<file path="src/rtl/fios_mm_sequencer_if.sv">
// Host / multiplier-facing signal bundle of the FIOS operand/result sequencer.
// The slave modport is the sequencer; the master modport is the host plus multiplier side.
interface fios_mm_sequencer_if #(
  parameter int WORD_WIDTH = 17,
  parameter int PE_NB      = 8
);
  // Handshake: a load word transfers on a rising edge where load_valid_i && load_ready_o;
  // valid must not depend on ready. The RES stream is valid-only, without backpressure.
  logic                        load_valid_i;
  logic                        load_ready_o;
  logic [1:0]                  load_sel_i;
  logic [WORD_WIDTH-1:0]       load_data_i;
  logic                        go_i;
  logic                        busy_o;
  logic                        mm_start_o;
  logic [PE_NB*WORD_WIDTH-1:0] mm_a_o;
  logic                        mm_a_shift_i;
  logic                        mm_b_fetch_i;
  logic                        mm_p_fetch_i;
  logic [WORD_WIDTH-1:0]       mm_b_o;
  logic [WORD_WIDTH-1:0]       mm_p_o;
  logic                        mm_res_push_i;
  logic [WORD_WIDTH-1:0]       mm_res_i;
  logic                        mm_done_i;
  logic                        res_valid_o;
  logic [WORD_WIDTH-1:0]       res_data_o;
  logic                        res_last_o;
  logic                        done_o;
  logic                        err_o;
  logic [1:0]                  dbg_state_o;

  modport slave (
    input  load_valid_i, load_sel_i, load_data_i, go_i, mm_a_shift_i, mm_b_fetch_i,
           mm_p_fetch_i, mm_res_push_i, mm_res_i, mm_done_i,
    output load_ready_o, busy_o, mm_start_o, mm_a_o, mm_b_o, mm_p_o, res_valid_o,
           res_data_o, res_last_o, done_o, err_o, dbg_state_o
  );

  modport master (
    output load_valid_i, load_sel_i, load_data_i, go_i, mm_a_shift_i, mm_b_fetch_i,
           mm_p_fetch_i, mm_res_push_i, mm_res_i, mm_done_i,
    input  load_ready_o, busy_o, mm_start_o, mm_a_o, mm_b_o, mm_p_o, res_valid_o,
           res_data_o, res_last_o, done_o, err_o, dbg_state_o
  );
endinterface

</file>
<file path="src/rtl/fios_mm_sequencer.sv">
// Operand/result sequencer for one FIOS Montgomery multiplier: buffers a/b/p, serves the
// multiplier's window and word fetches, forwards RES words and reports done/error/timeout.
module fios_mm_sequencer #(
  parameter int s          = 8,
  parameter int WORD_WIDTH = 17,
  parameter int PE_NB      = 8,
  parameter int TIMEOUT    = 4096
) (
  input logic                clock_i,
  input logic                reset_n_i,
  fios_mm_sequencer_if.slave bus
);
  localparam int PTR_W   = (s > 1) ? $clog2(s) : 1;
  localparam int CNT_W   = $clog2(s + 1);
  localparam int WIN_W   = $clog2(s / PE_NB + 2);
  localparam int WD_W    = $clog2(TIMEOUT);
  localparam int WIN_MAX = (s + PE_NB - 1) / PE_NB;

  typedef enum logic [1:0] {IDLE = 2'd0, START = 2'd1, RUN = 2'd2, DONE = 2'd3} state_e;

  state_e                  state_q, state_d;
  logic [PTR_W-1:0]        wptr_q [3];
  logic [PTR_W-1:0]        wptr_d [3];
  logic [2:0]              complete_q, complete_d;
  logic [WIN_W-1:0]        win_q, win_d;
  logic [PTR_W-1:0]        b_ptr_q, b_ptr_d, p_ptr_q, p_ptr_d;
  logic [CNT_W-1:0]        res_cnt_q, res_cnt_d;
  logic [WD_W-1:0]         wd_q, wd_d;
  logic                    start_q, start_d, ready_q, ready_d, busy_q, busy_d;
  logic                    res_valid_q, res_valid_d, res_last_q, res_last_d;
  logic                    done_q, done_d, err_q, err_d;
  logic [WORD_WIDTH-1:0]   res_data_q, res_data_d;
  logic [WORD_WIDTH-1:0]   mem_q [3][s];
  logic [PE_NB*WORD_WIDTH-1:0] a_win;
  logic                    load_fire, mem_we;

  function automatic logic [PTR_W-1:0] ptr_inc(input logic [PTR_W-1:0] p);
    return (p == PTR_W'(s - 1)) ? '0 : p + 1'b1;
  endfunction

  assign load_fire = bus.load_valid_i && ready_q && (state_q == IDLE);
  assign mem_we    = load_fire && (bus.load_sel_i != 2'd3);

  always_comb begin
    state_d     = state_q;
    wptr_d      = wptr_q;
    complete_d  = complete_q;
    win_d       = win_q;
    b_ptr_d     = b_ptr_q;
    p_ptr_d     = p_ptr_q;
    res_cnt_d   = res_cnt_q;
    wd_d        = wd_q;
    res_data_d  = res_data_q;
    start_d     = 1'b0;
    res_valid_d = 1'b0;
    res_last_d  = 1'b0;
    done_d      = 1'b0;
    err_d       = 1'b0;
    case (state_q)
      IDLE: begin
        if (load_fire) begin
          if (bus.load_sel_i == 2'd3) begin
            err_d = 1'b1;
          end else begin
            wptr_d[bus.load_sel_i] = ptr_inc(wptr_q[bus.load_sel_i]);
            if (wptr_q[bus.load_sel_i] == PTR_W'(s - 1)) complete_d[bus.load_sel_i] = 1'b1;
          end
        end
        // go looks at the flags as they were before any same-cycle write
        if (bus.go_i) begin
          if (&complete_q) begin
            state_d = START;
            start_d = 1'b1;
          end else begin
            err_d = 1'b1;
          end
        end
      end
      START: begin
        win_d     = '0;
        b_ptr_d   = '0;
        p_ptr_d   = '0;
        res_cnt_d = '0;
        wd_d      = '0;
        state_d   = RUN;
      end
      RUN: begin
        if (bus.mm_a_shift_i && (win_q != WIN_W'(WIN_MAX))) win_d = win_q + 1'b1;
        if (bus.mm_b_fetch_i) b_ptr_d = ptr_inc(b_ptr_q);
        if (bus.mm_p_fetch_i) p_ptr_d = ptr_inc(p_ptr_q);
        if (bus.mm_res_push_i) begin
          if (res_cnt_q != CNT_W'(s)) begin
            res_valid_d = 1'b1;
            res_data_d  = bus.mm_res_i;
            res_last_d  = (res_cnt_q == CNT_W'(s - 1));
            res_cnt_d   = res_cnt_q + 1'b1;
          end else begin
            err_d = 1'b1;
          end
        end
        // a done in the final watchdog cycle still completes normally
        if (bus.mm_done_i) begin
          state_d = DONE;
          done_d  = 1'b1;
          if (res_cnt_d != CNT_W'(s)) err_d = 1'b1;
        end else if (wd_q == WD_W'(TIMEOUT - 1)) begin
          state_d = IDLE;
          err_d   = 1'b1;
        end else begin
          wd_d = wd_q + 1'b1;
        end
      end
      DONE: state_d = IDLE;
      default: state_d = IDLE;
    endcase
    ready_d = (state_d == IDLE);
    busy_d  = (state_d != IDLE);
  end

  always_ff @(posedge clock_i or negedge reset_n_i) begin
    if (!reset_n_i) begin
      state_q     <= IDLE;
      wptr_q      <= '{default: '0};
      complete_q  <= '0;
      win_q       <= '0;
      b_ptr_q     <= '0;
      p_ptr_q     <= '0;
      res_cnt_q   <= '0;
      wd_q        <= '0;
      start_q     <= 1'b0;
      ready_q     <= 1'b0;
      busy_q      <= 1'b0;
      res_valid_q <= 1'b0;
      res_last_q  <= 1'b0;
      res_data_q  <= '0;
      done_q      <= 1'b0;
      err_q       <= 1'b0;
    end else begin
      state_q     <= state_d;
      wptr_q      <= wptr_d;
      complete_q  <= complete_d;
      win_q       <= win_d;
      b_ptr_q     <= b_ptr_d;
      p_ptr_q     <= p_ptr_d;
      res_cnt_q   <= res_cnt_d;
      wd_q        <= wd_d;
      start_q     <= start_d;
      ready_q     <= ready_d;
      busy_q      <= busy_d;
      res_valid_q <= res_valid_d;
      res_last_q  <= res_last_d;
      res_data_q  <= res_data_d;
      done_q      <= done_d;
      err_q       <= err_d;
    end
  end

  // Operand storage is plain RAM: contents survive reset, only pointers and flags clear.
  always_ff @(posedge clock_i) begin
    if (mem_we) mem_q[bus.load_sel_i][wptr_q[bus.load_sel_i]] <= bus.load_data_i;
  end

  always_comb begin
    a_win = '0;
    if (state_q == RUN) begin
      for (int j = 0; j < PE_NB; j++) begin
        if (int'(win_q) * PE_NB + j < s)
          a_win[j*WORD_WIDTH +: WORD_WIDTH] = mem_q[0][PTR_W'(int'(win_q) * PE_NB + j)];
      end
    end
  end

  assign bus.mm_a_o       = a_win;
  assign bus.mm_b_o       = (state_q == RUN) ? mem_q[1][b_ptr_q] : '0;
  assign bus.mm_p_o       = (state_q == RUN) ? mem_q[2][p_ptr_q] : '0;
  assign bus.load_ready_o = ready_q;
  assign bus.busy_o       = busy_q;
  assign bus.mm_start_o   = start_q;
  assign bus.res_valid_o  = res_valid_q;
  assign bus.res_data_o   = res_data_q;
  assign bus.res_last_o   = res_last_q;
  assign bus.done_o       = done_q;
  assign bus.err_o        = err_q;
  assign bus.dbg_state_o  = state_q;
endmodule

</file>
<file path="src/flat_wrapper.sv">
// flat-port wrapper written by rule: the top's interface ports become plain ports
module fios_mm_sequencer_flat 
#(
  parameter int s          = 8,
  parameter int WORD_WIDTH = 17,
  parameter int PE_NB      = 8,
  parameter int TIMEOUT    = 4096
)
  (clock_i, reset_n_i, bus_load_valid_i, bus_load_sel_i, bus_load_data_i, bus_go_i, bus_mm_a_shift_i, bus_mm_b_fetch_i, bus_mm_p_fetch_i, bus_mm_res_push_i, bus_mm_res_i, bus_mm_done_i, bus_load_ready_o, bus_busy_o, bus_mm_start_o, bus_mm_a_o, bus_mm_b_o, bus_mm_p_o, bus_res_valid_o, bus_res_data_o, bus_res_last_o, bus_done_o, bus_err_o, bus_dbg_state_o);
  fios_mm_sequencer_if #(.WORD_WIDTH(WORD_WIDTH), .PE_NB(PE_NB)) bus_i ();
  input logic clock_i;
  input logic reset_n_i;
  input wire logic [$bits(bus_i.load_valid_i)-1:0] bus_load_valid_i;
  input wire logic [$bits(bus_i.load_sel_i)-1:0] bus_load_sel_i;
  input wire logic [$bits(bus_i.load_data_i)-1:0] bus_load_data_i;
  input wire logic [$bits(bus_i.go_i)-1:0] bus_go_i;
  input wire logic [$bits(bus_i.mm_a_shift_i)-1:0] bus_mm_a_shift_i;
  input wire logic [$bits(bus_i.mm_b_fetch_i)-1:0] bus_mm_b_fetch_i;
  input wire logic [$bits(bus_i.mm_p_fetch_i)-1:0] bus_mm_p_fetch_i;
  input wire logic [$bits(bus_i.mm_res_push_i)-1:0] bus_mm_res_push_i;
  input wire logic [$bits(bus_i.mm_res_i)-1:0] bus_mm_res_i;
  input wire logic [$bits(bus_i.mm_done_i)-1:0] bus_mm_done_i;
  output wire logic [$bits(bus_i.load_ready_o)-1:0] bus_load_ready_o;
  output wire logic [$bits(bus_i.busy_o)-1:0] bus_busy_o;
  output wire logic [$bits(bus_i.mm_start_o)-1:0] bus_mm_start_o;
  output wire logic [$bits(bus_i.mm_a_o)-1:0] bus_mm_a_o;
  output wire logic [$bits(bus_i.mm_b_o)-1:0] bus_mm_b_o;
  output wire logic [$bits(bus_i.mm_p_o)-1:0] bus_mm_p_o;
  output wire logic [$bits(bus_i.res_valid_o)-1:0] bus_res_valid_o;
  output wire logic [$bits(bus_i.res_data_o)-1:0] bus_res_data_o;
  output wire logic [$bits(bus_i.res_last_o)-1:0] bus_res_last_o;
  output wire logic [$bits(bus_i.done_o)-1:0] bus_done_o;
  output wire logic [$bits(bus_i.err_o)-1:0] bus_err_o;
  output wire logic [$bits(bus_i.dbg_state_o)-1:0] bus_dbg_state_o;
  assign bus_i.load_valid_i = bus_load_valid_i;
  assign bus_i.load_sel_i = bus_load_sel_i;
  assign bus_i.load_data_i = bus_load_data_i;
  assign bus_i.go_i = bus_go_i;
  assign bus_i.mm_a_shift_i = bus_mm_a_shift_i;
  assign bus_i.mm_b_fetch_i = bus_mm_b_fetch_i;
  assign bus_i.mm_p_fetch_i = bus_mm_p_fetch_i;
  assign bus_i.mm_res_push_i = bus_mm_res_push_i;
  assign bus_i.mm_res_i = bus_mm_res_i;
  assign bus_i.mm_done_i = bus_mm_done_i;
  assign bus_load_ready_o = bus_i.load_ready_o;
  assign bus_busy_o = bus_i.busy_o;
  assign bus_mm_start_o = bus_i.mm_start_o;
  assign bus_mm_a_o = bus_i.mm_a_o;
  assign bus_mm_b_o = bus_i.mm_b_o;
  assign bus_mm_p_o = bus_i.mm_p_o;
  assign bus_res_valid_o = bus_i.res_valid_o;
  assign bus_res_data_o = bus_i.res_data_o;
  assign bus_res_last_o = bus_i.res_last_o;
  assign bus_done_o = bus_i.done_o;
  assign bus_err_o = bus_i.err_o;
  assign bus_dbg_state_o = bus_i.dbg_state_o;
  fios_mm_sequencer #(.s(s), .WORD_WIDTH(WORD_WIDTH), .PE_NB(PE_NB), .TIMEOUT(TIMEOUT)) u_core (.clock_i(clock_i), .reset_n_i(reset_n_i), .bus(bus_i));
endmodule
</file>
<file path="config.mk">
export PLATFORM = ihp-sg13g2
export DESIGN_NAME = fios_mm_sequencer_flat
export DESIGN_NICKNAME = d
export VERILOG_FILES = /design/src/rtl/fios_mm_sequencer_if.sv /design/src/rtl/fios_mm_sequencer.sv /design/src/flat_wrapper.sv
export SDC_FILE = /design/constraint.sdc
export NUM_CORES = 1
export LEC_CHECK = 0
export ABC_AREA = 0
export BUFFER_PORTS_ARGS = -buffer_cell sg13g2_buf_2
export CELL_PAD_IN_SITES_DETAIL_PLACEMENT = 1
export CELL_PAD_IN_SITES_GLOBAL_PLACEMENT = 1
export CORE_ASPECT_RATIO = 0.6
export CORE_MARGIN = 35
export CORE_UTILIZATION = 30
export DETAILED_ROUTE_END_ITERATION = 7
export PLACE_DENSITY = 0.58
export SYNTH_ARGS = -nofsm -noshare
export SYNTH_HDL_FRONTEND = slang
export SYNTH_SLANG_ARGS = --single-unit
</file>
<file path="constraint.sdc">
create_clock -name clock_i -period 1.5 [get_ports clock_i]
set_clock_uncertainty 0.15 [all_clocks]
set_input_delay 0.075 -clock clock_i [delete_from_list [all_inputs] [get_ports clock_i]]
set_output_delay 0.075 -clock clock_i [all_outputs]
set_load 0.02 [all_outputs]
</file>
# Yosys cells after proc, flatten, opt, wreduce, memory -nomap -nowiden
# Memories as Yosys holds them, arrays and structs flattened.
# Cells that the tools add are included.
# op_classes
muxes	92
n_div	0
n_reduce_logical	19
eq_ne	18
n_shift	0
order_cmp	23
bitwise	13
add_sub_neg	13
mul	0
# ops
op	count
2-to-1 mux 17 bit	29
binary-select mux 17 bit (select 3 bit)	9
2-to-1 mux 136 bit	2
less-than comparator 32 x 5 -> 1 bit, second input constant	7
demux 17 bit (select 3 bit)	1
greater-or-equal comparator 3 x 4 -> 1 bit, second input constant	7
adder 5 x 3 -> 6 bit, second input constant	4
2-to-1 mux 12 bit	2
2-to-1 mux 3 bit	8
case mux 12 bit (2 select lines)	1
2-to-1 mux 1 bit	22
inverter 3 bit	7
adder 12 x 1 -> 12 bit, second input constant	1
adder 5 x 2 -> 6 bit, second input constant	2
== test 12 bit, second input constant	1
greater-or-equal comparator 4 bit, second input constant	3
2-to-1 mux 4 bit	3
inverter 3 -> 4 bit	3
case mux 3 bit (2 select lines)	2
AND reduction 3 bit	4
2-to-1 mux 2 bit	5
!= test 2 bit, second input constant	5
adder 3 x 1 -> 3 bit, second input constant	3
bitwise mux 9 bit	1
other kinds (30)	46
# totals
ram_bits	408
rom_bits	0
in_bits	45
ff_bits	62
latch_bits	0
memories	1
out_inout_bits	196
# mem_list
memory	depth	width	read_ports	rd_clocked_by_memory_dff	wr	line_no	source
u_core.mem_q	3	136	3	0	1	fios_mm_sequencer.sv:33	logic [WORD_WIDTH-1:0] mem_q [3][s];

# Logic depth before layout (Yosys ltp)
# Gate-level depths: netlist of run 1.
# depth
depth_word	10
ltp_mapped	10
mapped_depth_nobuf	5

# Least setup slack after synthesis of run 1
# Ideal clock, no wire load.
# synth_path
path_kind	reg2reg
from	reg u_core.state_q[1], in the netlist u_core.bus.dbg_state_o[1]
to	mem u_core.mem_q[2][40] in the netlist's numbering
t_arrival_ns	1.310
t_required_ns	1.228
stages_incl_launch_ff	11
synth_period_minus_slack_ns	1.582
n_path_buf	5
path_slack_ns	-0.082
cell_sequence	dfrbpq_1 buf_16 or2_1 nor4_1 buf_2 and2_1 buf_2 and2_1 buf_8 buf_8 mux2_1
# synth_via
elab_chain_len	5
# synth_rtl
element	line_no	source
start: declaration	fios_mm_sequencer.sv:21	state_e state_q, state_d;
start signal: assignment	fios_mm_sequencer.sv:139	state_q <= state_d;
logical NOT 2 bit	fios_mm_sequencer.sv:41	assign load_fire = bus.load_valid_i && ready_q && (state_q == IDLE);
logical AND 1 bit	fios_mm_sequencer.sv:41	
logical AND 1 bit	fios_mm_sequencer.sv:42	assign mem_we = load_fire && (bus.load_sel_i != 2'd3);
2-to-1 mux 1 bit	fios_mm_sequencer.sv:160	if (mem_we) mem_q[bus.load_sel_i][wptr_q[bus.load_sel_i]] <= bus.load_data_i;
2-to-1 mux 136 bit (implied by the code)	fios_mm_sequencer.sv:160	
end: declaration	fios_mm_sequencer.sv:33	
# No other way between the ends.

# Worst setup path in the final report of run 1
# layout_path
from	reg u_core.state_q[0], in the netlist u_core.bus.dbg_state_o[0]
to	out bus_mm_a_o[13]
# layout_via
elab_chain_len	2
# layout_rtl
element	line_no	source
== test 2 bit	fios_mm_sequencer.sv:165	if (state_q == RUN) begin
2-to-1 mux 136 bit	fios_mm_sequencer.sv:165	
end: declaration	flat_wrapper.sv:26	output wire logic [$bits(bus_i.mm_a_o)-1:0] bus_mm_a_o;
# No other way between the ends.

==> reports/metrics.yaml, run 1 <==
grt_pass1_vias: 16800
final_common_cell: "dfrbpq_1"
cpPeakStageDelay_ps: 190
hold_depth: 4
synthToLayoutAreaGrowth_pct: 41.5
die_h_um: 352
period_share_pct: 110
worst-slew-pin-transition_ps: 293
cp_cell_sequence: "buf_8, nand2b_2, nor3_2, buf_8, buf_2, buf_16, buf_16, and2_1, buf_2"
rows: 73
post-route-min-period_ps: 1650
cpLargestDelayFamily: "buffers and inverters"
r2r-start: "u_core.bus.dbg_state_o[0]"
yosysSeqAreaShare_pct: 57.8
clock_sinks: 470
grt_max_degree: 17
port_buffers: 240
powerDensity_mw_per_mm2: 804
start_util_pct: 30.7
ir_worst_vdd_mv: 12.8
hold_violations: 0
cp.buffers_inverters: 6
cts-root-buf: "buf_16"
antenna_found_initial: 0
via_count: 14400
post_drt_wl_per_cell_um: 38.9
worstRegToRegCells: 11
cts_tree: "done"
grt_pass1_wl_um: 141000
r2r_end: "u_core.mem_q[2][62]"
yosysUniqueCellTypes: 37
synth-simple-area-share_pct: 7.90
p_sw_share_pct: 21.3
placed_cell_area_mm2: 0.0467
postRouteAntennaNets: 0
worstPathMaxFanout: 8
violations: "max-fanout violations, negative setup slack"
drtIter0Drc: 366
status: "finished, violations left"
ys_ff_latch: 470
hold_path.class: "in2reg"
coreArea_mm2: 0.130
synth_compound_area_share_pct: 1.99
grt-ovfl-total: 0
final_cell_mix: "dfrbpq_1 (464), mux2_1 (439), tiehi (408)"
via_per_inst: 5.61
endpoint_kind: "primary output"
p_seq_share_pct: 47.1
min_from: "bus_load_valid_i"
drc: 0
firstDrtPassIters: 4
drt-total-wl_um: 99500
path_class: "reg2out"
avgSynthCellArea_um2: 24.7
synth_xor_xnor_area_share_pct: 0.0728
grt_setup_unrepaired: "yes"
fin_hold_ws_ps: 108
pwr-share-clk_pct: 26.1
cp_slowest_cell: "dfrbpq_2"
yosys.area.top_type: "dfrbpq_1"
synth_mux_area_share_pct: 26.5
drive_above_1_share_pct: 25.7
design_area_mm2: 0.0564
clk_pin_slew_worst_paths_ps: 30
critPathLaunchType: "flip-flop"
synth_top_area_share_pct: 57.8
slew_viol_final: 0
comb_power_share_pct: 26.8
netlist_area_mm2: 0.0399
clk_path_buf_depth: 3
taps: 0
ys.flop_type: "dfrbpq_1"
cp_data_required_time_ps: 1270
die_x_um: 541
cts_buffers: 76
p_int_uw: 35700
drv_fanout: 1
diodes: 0
grt_usage_pct: 6.59
p_switching_uw: 9680
dieArea_mm2: 0.190
leakagePower_uw: 4.96
dp_hpwl_um: 76400
h-tree-depth: 4
ioPinCount: 241
max_freq_mhz: 606
place_ws_ps: -69.6
setup_tns_ps: -30260
nets: 2602
ys_top_cells_by_area: "dfrbpq_1 (58%), mux2_1 (20%), mux4_1 (6.5%)"
arrival_ps: 1420
synth_warnings: 1
gp_congestion: 0.539
relSlewSlack_pct: 88.3
maxCapViolations: 0
fin_ws_ps: -150
setup_viol: 475
reg2reg_slack_ps: -110
syn-instance-count: 1613
insertion_delay_ps: 320
hold_end: "u_core.bus.err_o"
synth_comb_area_leader: "multiplexers"
total_power_uw: 45400
worst max-delay path by stage:
stage	start	end	slack, ps	depth (start not counted)
4_1_cts	u_core.bus.dbg_state_o[0]	bus_mm_a_o[86]	-340	9
6_report	u_core.bus.dbg_state_o[0]	bus_mm_a_o[13]	-150	9
5_1_grt	u_core.bus.dbg_state_o[0]	bus_mm_a_o[107]	-330	9
3_3_place_gp	u_core.bus.dbg_state_o[1]	bus_mm_a_o[103]	-80	8
2_1_floorplan	u_core.bus.dbg_state_o[0]	u_core.mem_q[0][10]	-0.8	8
3_5_place_dp	u_core.bus.dbg_state_o[1]	u_core.bus.res_data_o[5]	-70	7
routing by layer:
layer / vias up / part of all wire, % / routed length, um / GRT usage (%)
Metal5: - / 0 / 0 / 0
Metal4: 0 / 0.15 / 154 / 0
Metal3: 45 / 54 / 53900 / 13.3
Metal2: 6754 / 46 / 45500 / 12.9
Metal1: 7575 / - / - / -
power by group through the flow:
stage	clock network, uW	logic, uW	registers [uW]
2_1_floorplan	0	5910	21100
3_3_place_gp	0	8750	21400
3_5_place_dp	0	8860	21500
4_1_cts	12000	10800	21400
5_1_grt	12500	13000	21600
6_report	11800	12200	21400
cells in the mapped netlist (22+ instances only):
master / number
mux4_1: 68
buf_4: 24
nand3_1: 25
buf_8: 26
nand2_1: 56
buf_1: 107
mux2_1: 439
and2_1: 152
buf_2: 22
o21ai_1: 24
nand2b_1: 42
a21oi_1: 53
dfrbpq_1: 470
repair_timing:
action,CTS,global route
pin swaps,31,36
resized for setup,246,249
endpoints found under the hold margin,188,0
setup endpoints to repair,439,593
setup buffers,34,40
hold buffers,42,0
sequential cells by signal, indices dropped and copies added, names as in the netlist:
name	cells
u_core.mem_q	408
u_core.bus.res_data_o	17
u_core.wd_q	12
u_core.wptr_q	9
u_core.res_cnt_q	4
u_core.b_ptr_q	3
u_core.complete_q	3
u_core.p_ptr_q	3
u_core.bus.dbg_state_o	2
u_core.win_q	2
u_core.bus.busy_o	1
u_core.bus.done_o	1
u_core.bus.err_o	1
u_core.bus.load_ready_o	1
u_core.bus.mm_start_o	1
u_core.bus.res_last_o	1
u_core.bus.res_valid_o	1
area by class of cell:
| class | count | area, um^2 |
|---|---|---|
| Clock buffer | 81 | 3670 |
| Sequential cell | 470 | 23000 |
| Fill cell | 7962 | 73400 |
| Clock inverter | 1 | 7.26 |
| Inverter | 15 | 83.5 |
| Multi-Input combinational cell | 942 | 14900 |
| Timing Repair Buffer | 644 | 11700 |
| Tie cell | 408 | 2960 |
tightest hold or removal path, cell delays in order:
cell     delay [ps]
buf_2            60
and2_1           90
nand4_1          80
nand4_1         200
logic make-up (layout without fill, tap and decap cells):
logic type / Yosys count / count (layout)
DFF: 470 / 470
and+or+nand+nor: 348 / 348
xor gates and xnor gates: 2 / 2
AOI/OAI and AO/OA: 85 / 85
muxes: 507 / 507
buffers and inverters: 200 / 741
other: 1 / 408
per-stage QoR:
step / util, % / std cells
6_report: 43.5 / 2561
5_1_grt: 43.5 / 2561
4_1_cts: 41.7 / 2527
3_5_place_dp: 36.0 / 2369
3_3_place_gp: 36.0 / 2369
2_1_floorplan: - / 2020
Power figures use the tool's default switching activity.
==> inputs of run 2 (changes only) <==
--- a/config.mk
+++ b/config.mk
@@ -5,7 +5,7 @@
 export SDC_FILE = /design/constraint.sdc
 export NUM_CORES = 1
 export LEC_CHECK = 0
-export ABC_AREA = 0
+export ABC_AREA = 1
 export BUFFER_PORTS_ARGS = -buffer_cell sg13g2_buf_2
 export CELL_PAD_IN_SITES_DETAIL_PLACEMENT = 1
 export CELL_PAD_IN_SITES_GLOBAL_PLACEMENT = 1
@@ -13,7 +13,7 @@
 export CORE_MARGIN = 35
 export CORE_UTILIZATION = 30
 export DETAILED_ROUTE_END_ITERATION = 7
-export PLACE_DENSITY = 0.58
+export PLACE_DENSITY = 0.61
 export SYNTH_ARGS = -nofsm -noshare
 export SYNTH_HDL_FRONTEND = slang
 export SYNTH_SLANG_ARGS = --single-unit
==> run 2 against run 1 <==
  * Register-to-register slack got worse by 180 ps
  * Maximum frequency fell by 8.0%
  * The run still ends with max-fanout violations, negative setup slack unresolved
  * Sequential power fell by 3%
  * Critical path depth rose by 5
  * Hold slack got worse by 37 ps
==> reports/metrics.yaml, run 2 <==
status: "finished, violations left"
violations: "max-fanout violations, negative setup slack"
cts-root-buf: "buf_16"
ioPinCount: 241
synthToLayoutAreaGrowth_pct: 44.1
coreArea_mm2: 0.130
max_freq_mhz: 558
cts_tree: "done"
placed_cell_area_mm2: 0.0477
antenna_found_initial: 1
multi_input_area_mm2: 0.0145
placed_cells: 3220
grt_usage_pct: 7.65
taps: 0
hold_depth: 3
hold_end: "u_core.mem_q[0][25]"
worstRegToRegCells: 14
arrival_ps: 1840
synth_top_area_share_pct: 57.9
maxCapViolations: 0
h-tree-depth: 4
metal2_length_um: 52100
relSlewSlack_pct: 80.7
final_cell_mix: "dfrbpq_1 (466), o21ai_1 (454), tiehi (408)"
postRouteAntennaNets: 0
fin_cells: 3378
dp_hpwl_um: 90200
ys.flop_type: "dfrbpq_1"
drc: 0
cp_data_required_time_ps: 1550
setup_tns_ps: -116540
drive_above_1_share_pct: 25.0
gp_congestion: 0.563
place_ws_ps: -476
grt-ovfl-total: 0
clk_pin_slew_worst_paths_ps: 20
synth_commonest_cells: "nand2_1 (475), dfrbpq_1 (470), o21ai_1 (454)"
port_buffers: 240
seq_area_mm2: 0.0230
netlist_area_mm2: 0.0398
hold_path.class: "in2reg"
ir_worst_vdd_mv: 12.2
design_area_mm2: 0.0573
drt-total-wl_um: 116000
diodes: 0
yosysUniqueCellTypes: 30
nets: 3419
grt_pass1_vias: 20700
fillers: 8616
r2r_end: "u_core.mem_q[0][69]"
start_util_pct: 30.7
grt_max_degree: 17
clock_sinks: 470
r2r-start: "u_core.bus.dbg_state_o[1]"
wl_metal4_um: 1000
final_common_cell: "dfrbpq_1"
synthMostInstantiatedCell: "nand2_1"
hold_violations: 0
die_h_um: 352
via_per_inst: 5.53
setup_viol: 602
rows: 73
synth_warnings: 1
post_drt_wl_per_cell_um: 34.3
endpoint_kind: "flip-flop"
total_power_uw: 43100
post-route-min-period_ps: 1790
critPathLaunchType: "flip-flop"
via_count: 18700
largest_register_ffs: 408
yosysSeqAreaShare_pct: 57.9
wl_metal3_um: 62700
reg2reg_slack_ps: -290
slew_viol_final: 0
syn-instance-count: 2355
yosys.area.top_type: "dfrbpq_1"
avgSynthCellArea_um2: 16.9
drv_fanout: 1
path_class: "reg2reg"
period_share_pct: 120
leakagePower_uw: 4.69
drtIter0Drc: 589
ys_top_cells_by_area: "dfrbpq_1 (58%), o21ai_1 (10%), nand2_1 (8.7%)"
min_from: "bus_load_data_i[8]"
grt_setup_unrepaired: "yes"
grt_pass1_wl_um: 165000
ys_ff_latch: 470
worstPathMaxFanout: 8
firstDrtPassIters: 5
worst-slew-pin-transition_ps: 485
die_x_um: 540
clk_path_buf_depth: 3
cts_buffers: 76
fin_ws_ps: -293
insertion_delay_ps: 320
dieArea_mm2: 0.190
powerDensity_mw_per_mm2: 752
[run 2: layout make-up]
class / count / share of cell area (%)
Sequential cell: 470 / 40.2
Multi-Input combinational cell: 1571 / 25.4
Timing Repair Buffer: 749 / 21.9
Clock buffer: 81 / 6.41
Tie cell: 408 / 5.17
Inverter: 98 / 0.997
Clock inverter: 1 / 0.0127
[run 2: where the power goes]
part / switching, uW / total [uW] / internal [uW]
Sequential: 866 / 20800 / 19900
Combinational: 5480 / 10500 / 4970
Clock: 4010 / 11900 / 7840
Total: 10400 / 43100 / 32700
[run 2: how the worst max path moves through the flow]
stage                              startpoint                    to  slack, ps  cells after the start
finish              u_core.bus.dbg_state_o[1]   u_core.mem_q[0][69]       -290                     14
global route        u_core.bus.dbg_state_o[1]    u_core.mem_q[0][9]       -560                     11
CTS                 u_core.bus.dbg_state_o[0]   u_core.mem_q[1][86]       -410                     11
detailed placement  u_core.bus.dbg_state_o[0]  u_core.mem_q[2][127]       -480                     10
global placement    u_core.bus.dbg_state_o[0]   u_core.mem_q[0][63]       -460                     11
floorplan                      u_core.wd_q[0]        u_core.wd_q[9]         20                     12
[run 2: metrics by stage]
stage	util (%)	hold slack, ps
finish	44.2	70.7
global route	44.2	29.8
CTS	41.7	1.64
detailed placement	36.8	118
global placement	36.8	120
floorplan	-	22.0
[run 2: cell families (layout without fill, tap and decap cells)]
family	after synthesis	in the layout	share of synthesized area, %
buffers and inverters	313	929	7.01
other	1	408	0.0183
xor gates and xnor gates	5	5	0.183
DFF	470	470	57.9
muxes	39	39	1.78
and+or+nand+nor	948	948	19.6
AOI/OAI and AO/OA	579	579	13.5
[run 2: repair_timing]
| action | in CTS | in global routing |
|---|---|---|
| setup endpoints to repair | 604 | 607 |
| hold buffers | 29 | 0 |
| resized for setup | 233 | 353 |
| setup buffers | 23 | 29 |
| hold endpoints to repair | 56 | 0 |
| pin swaps | 19 | 31 |
[run 2: layer usage]
metal,share of wire [%],track usage [%]
Metal2,45,15.0
Metal3,54,15.4
Metal4,0.87,0.0896
Metal5,0.016,0
[run 2: worst max-delay path, cell delays in order (launching register included)]
cell	delay, ps
dfrbpq_1	180
inv_2	30
nand4_1	290
buf_4	170
buf_1	90
buf_8	80
buf_8	70
inv_2	40
nand2_2	60
inv_2	40
nand3_1	130
buf_8	130
buf_4	90
nand2_1	50
o21ai_1	60
==> inputs of run 3 (changes only) <==
==> constraint.sdc (replaced) <==
create_clock -name clock_i -period 1.5 [get_ports clock_i]
set_clock_uncertainty 0.15 [all_clocks]
set_input_delay 0.15 -clock clock_i [delete_from_list [all_inputs] [get_ports clock_i]]
set_output_delay 0.15 -clock clock_i [all_outputs]
set_load 0.02 [all_outputs]
==> run 3 against run 2 <==
  * The flow still finishes with violations (max-fanout violations, negative setup slack)
  * Non-clock buffer count increased by 9
  * Combinational power increased by 7%
  * Largest cell class unchanged
  * Largest power group unchanged
  * Critical endpoint is now u_core.mem_q[1][120]
  * Flip-flop and latch count unchanged
  * Critical path type unchanged
==> reports/metrics.yaml, run 3 (synthesis results as in run 2) <==
h-tree-depth: 4
clock_sinks: 470
synthToLayoutAreaGrowth_pct: 47.4
clk_pin_slew_worst_paths_ps: 30
fin_ws_ps: -328
final_common_cell: "dfrbpq_1"
via_count: 18600
drc: 0
placed_cell_area_mm2: 0.0479
grt_pass1_vias: 20400
grt_max_degree: 17
cp_data_required_time_ps: 1540
port_buffers: 240
die_x_um: 540
die_h_um: 352
post_drt_wl_per_cell_um: 34.5
final_cell_mix: "dfrbpq_1 (465), o21ai_1 (454), tiehi (408)"
coreArea_mm2: 0.130
start_util_pct: 30.7
ioPinCount: 241
cts_buffers: 76
postRouteAntennaNets: 0
insertion_delay_ps: 330
path_class: "reg2reg"
gp_congestion: 0.565
setup_viol: 606
leakagePower_uw: 4.65
status: "finished, violations left"
slew_viol_final: 0
via_per_inst: 5.49
period_share_pct: 122
worstPathMaxFanout: 8
r2r_end: "u_core.mem_q[1][120]"
endpoint_kind: "flip-flop"
maxCapViolations: 0
r2r-start: "u_core.bus.dbg_state_o[1]"
grt_setup_unrepaired: "yes"
reg2reg_slack_ps: -330
post-route-min-period_ps: 1830
grt_pass1_wl_um: 165000
fin_cells: 3387
largest_register_ffs: 408
relSlewSlack_pct: 81.6
max_freq_mhz: 547
ir_worst_vdd_mv: 16.3
antenna_found_initial: 1
critPathLaunchType: "flip-flop"
grt_usage_pct: 7.65
worstRegToRegCells: 15
min_from: "bus_load_data_i[2]"
nets: 3428
diodes: 0
placed_cells: 3230
drt-total-wl_um: 117000
hold_path.class: "in2reg"
hold_end: "u_core.mem_q[2][87]"
powerDensity_mw_per_mm2: 749
worst-slew-pin-transition_ps: 461
hold_violations: 0
dp_hpwl_um: 90100
clk_path_buf_depth: 3
taps: 0
hold_depth: 4
rows: 73
cts_tree: "done"
drive_above_1_share_pct: 27.0
drtIter0Drc: 682
firstDrtPassIters: 5
arrival_ps: 1870
grt-ovfl-total: 0
cts-root-buf: "buf_16"
final_util_pct: 45.2
drv_fanout: 1
violations: "max-fanout violations, negative setup slack"
design_area_mm2: 0.0586
dieArea_mm2: 0.190
==> run 3: changes by cell type in the layout (fill, tap and decap cells not counted), sizes merged <==
cell | before | now
buf | 801 | 811
dlygate4sd3 | 29 | 28
==> run 3: timing repair <==
action | in CTS | in global routing
hold endpoints to repair | 39 | 0
pin swaps | 32 | 33
setup buffers | 12 | 39
hold buffers | 28 | 0
gates resized for setup | 231 | 476
endpoints found under the setup margin | 552 | 617
==> run 3: worst max-delay path: stages, from the launching register on <==
cell and delay (ps):
dfrbpq_2 190, inv_4 30, buf_1 60, nand4_1 130
buf_4 140, nor2_2 100, nor2b_2 150, buf_2 120
buf_8 80, buf_1 70, nand3_1 70, buf_4 120
buf_16 90, buf_8 70, nand2_1 40, o21ai_1 50
==> run 3: report_power, final <==
part | switching (uW) | internal, uW
logic | 5580 | 5600
registers | 897 | 19900
clock network | 4060 | 7850
total | 10500 | 33400
==> run 3: layer usage <==
layer   global-route usage, %  vias up  routed length (um)
Metal1                      -     9810                   -
Metal2                   15.1     8666               53200
Metal3                   15.4      123               62700
Metal4                      0        4                 747
Metal5                      0        -                  64
==> run 3: how the worst max path moves through the flow <==
stage                         startpoint              endpoint  slack (ps)  depth (start not counted)
2_1_floorplan  u_core.bus.dbg_state_o[1]       bus_mm_a_o[100]         -20                          9
3_3_place_gp            bus_load_valid_i   u_core.mem_q[0][64]        -220                         10
3_5_place_dp           bus_load_sel_i[1]   u_core.mem_q[0][62]        -270                         13
4_1_cts        u_core.bus.dbg_state_o[1]         bus_mm_a_o[6]        -400                         10
5_1_grt        u_core.bus.dbg_state_o[1]        bus_mm_p_o[12]        -460                         13
6_report       u_core.bus.dbg_state_o[1]  u_core.mem_q[1][120]        -330                         15
==> run 3: area by class of cell <==
type | instances | area (um^2)
Multi-Input combinational cell | 1571 | 14700
Sequential cell | 470 | 23000
Inverter | 98 | 590
Clock buffer | 81 | 3670
Clock inverter | 1 | 7.26
Timing Repair Buffer | 758 | 13600
Tie cell | 408 | 2960
Fill cell | 8496 | 71100
==> run 3: per-stage QoR <==
| stage | setup slack [ps] | setup TNS (ps) | total power (uW) | hold WS, ps |
|---|---|---|---|---|
| after floorplan | -15.4 | -617 | 25300 | 97.0 |
| after global placement | -217 | -41860 | 29300 | 122 |
| after detailed placement | -272 | -66570 | 29600 | 130 |
| after CTS | -398 | -108770 | 43300 | 6.37 |
| after global routing | -458 | -195230 | 45600 | 30.6 |
| final | -328 | -113490 | 43900 | 71.6 |
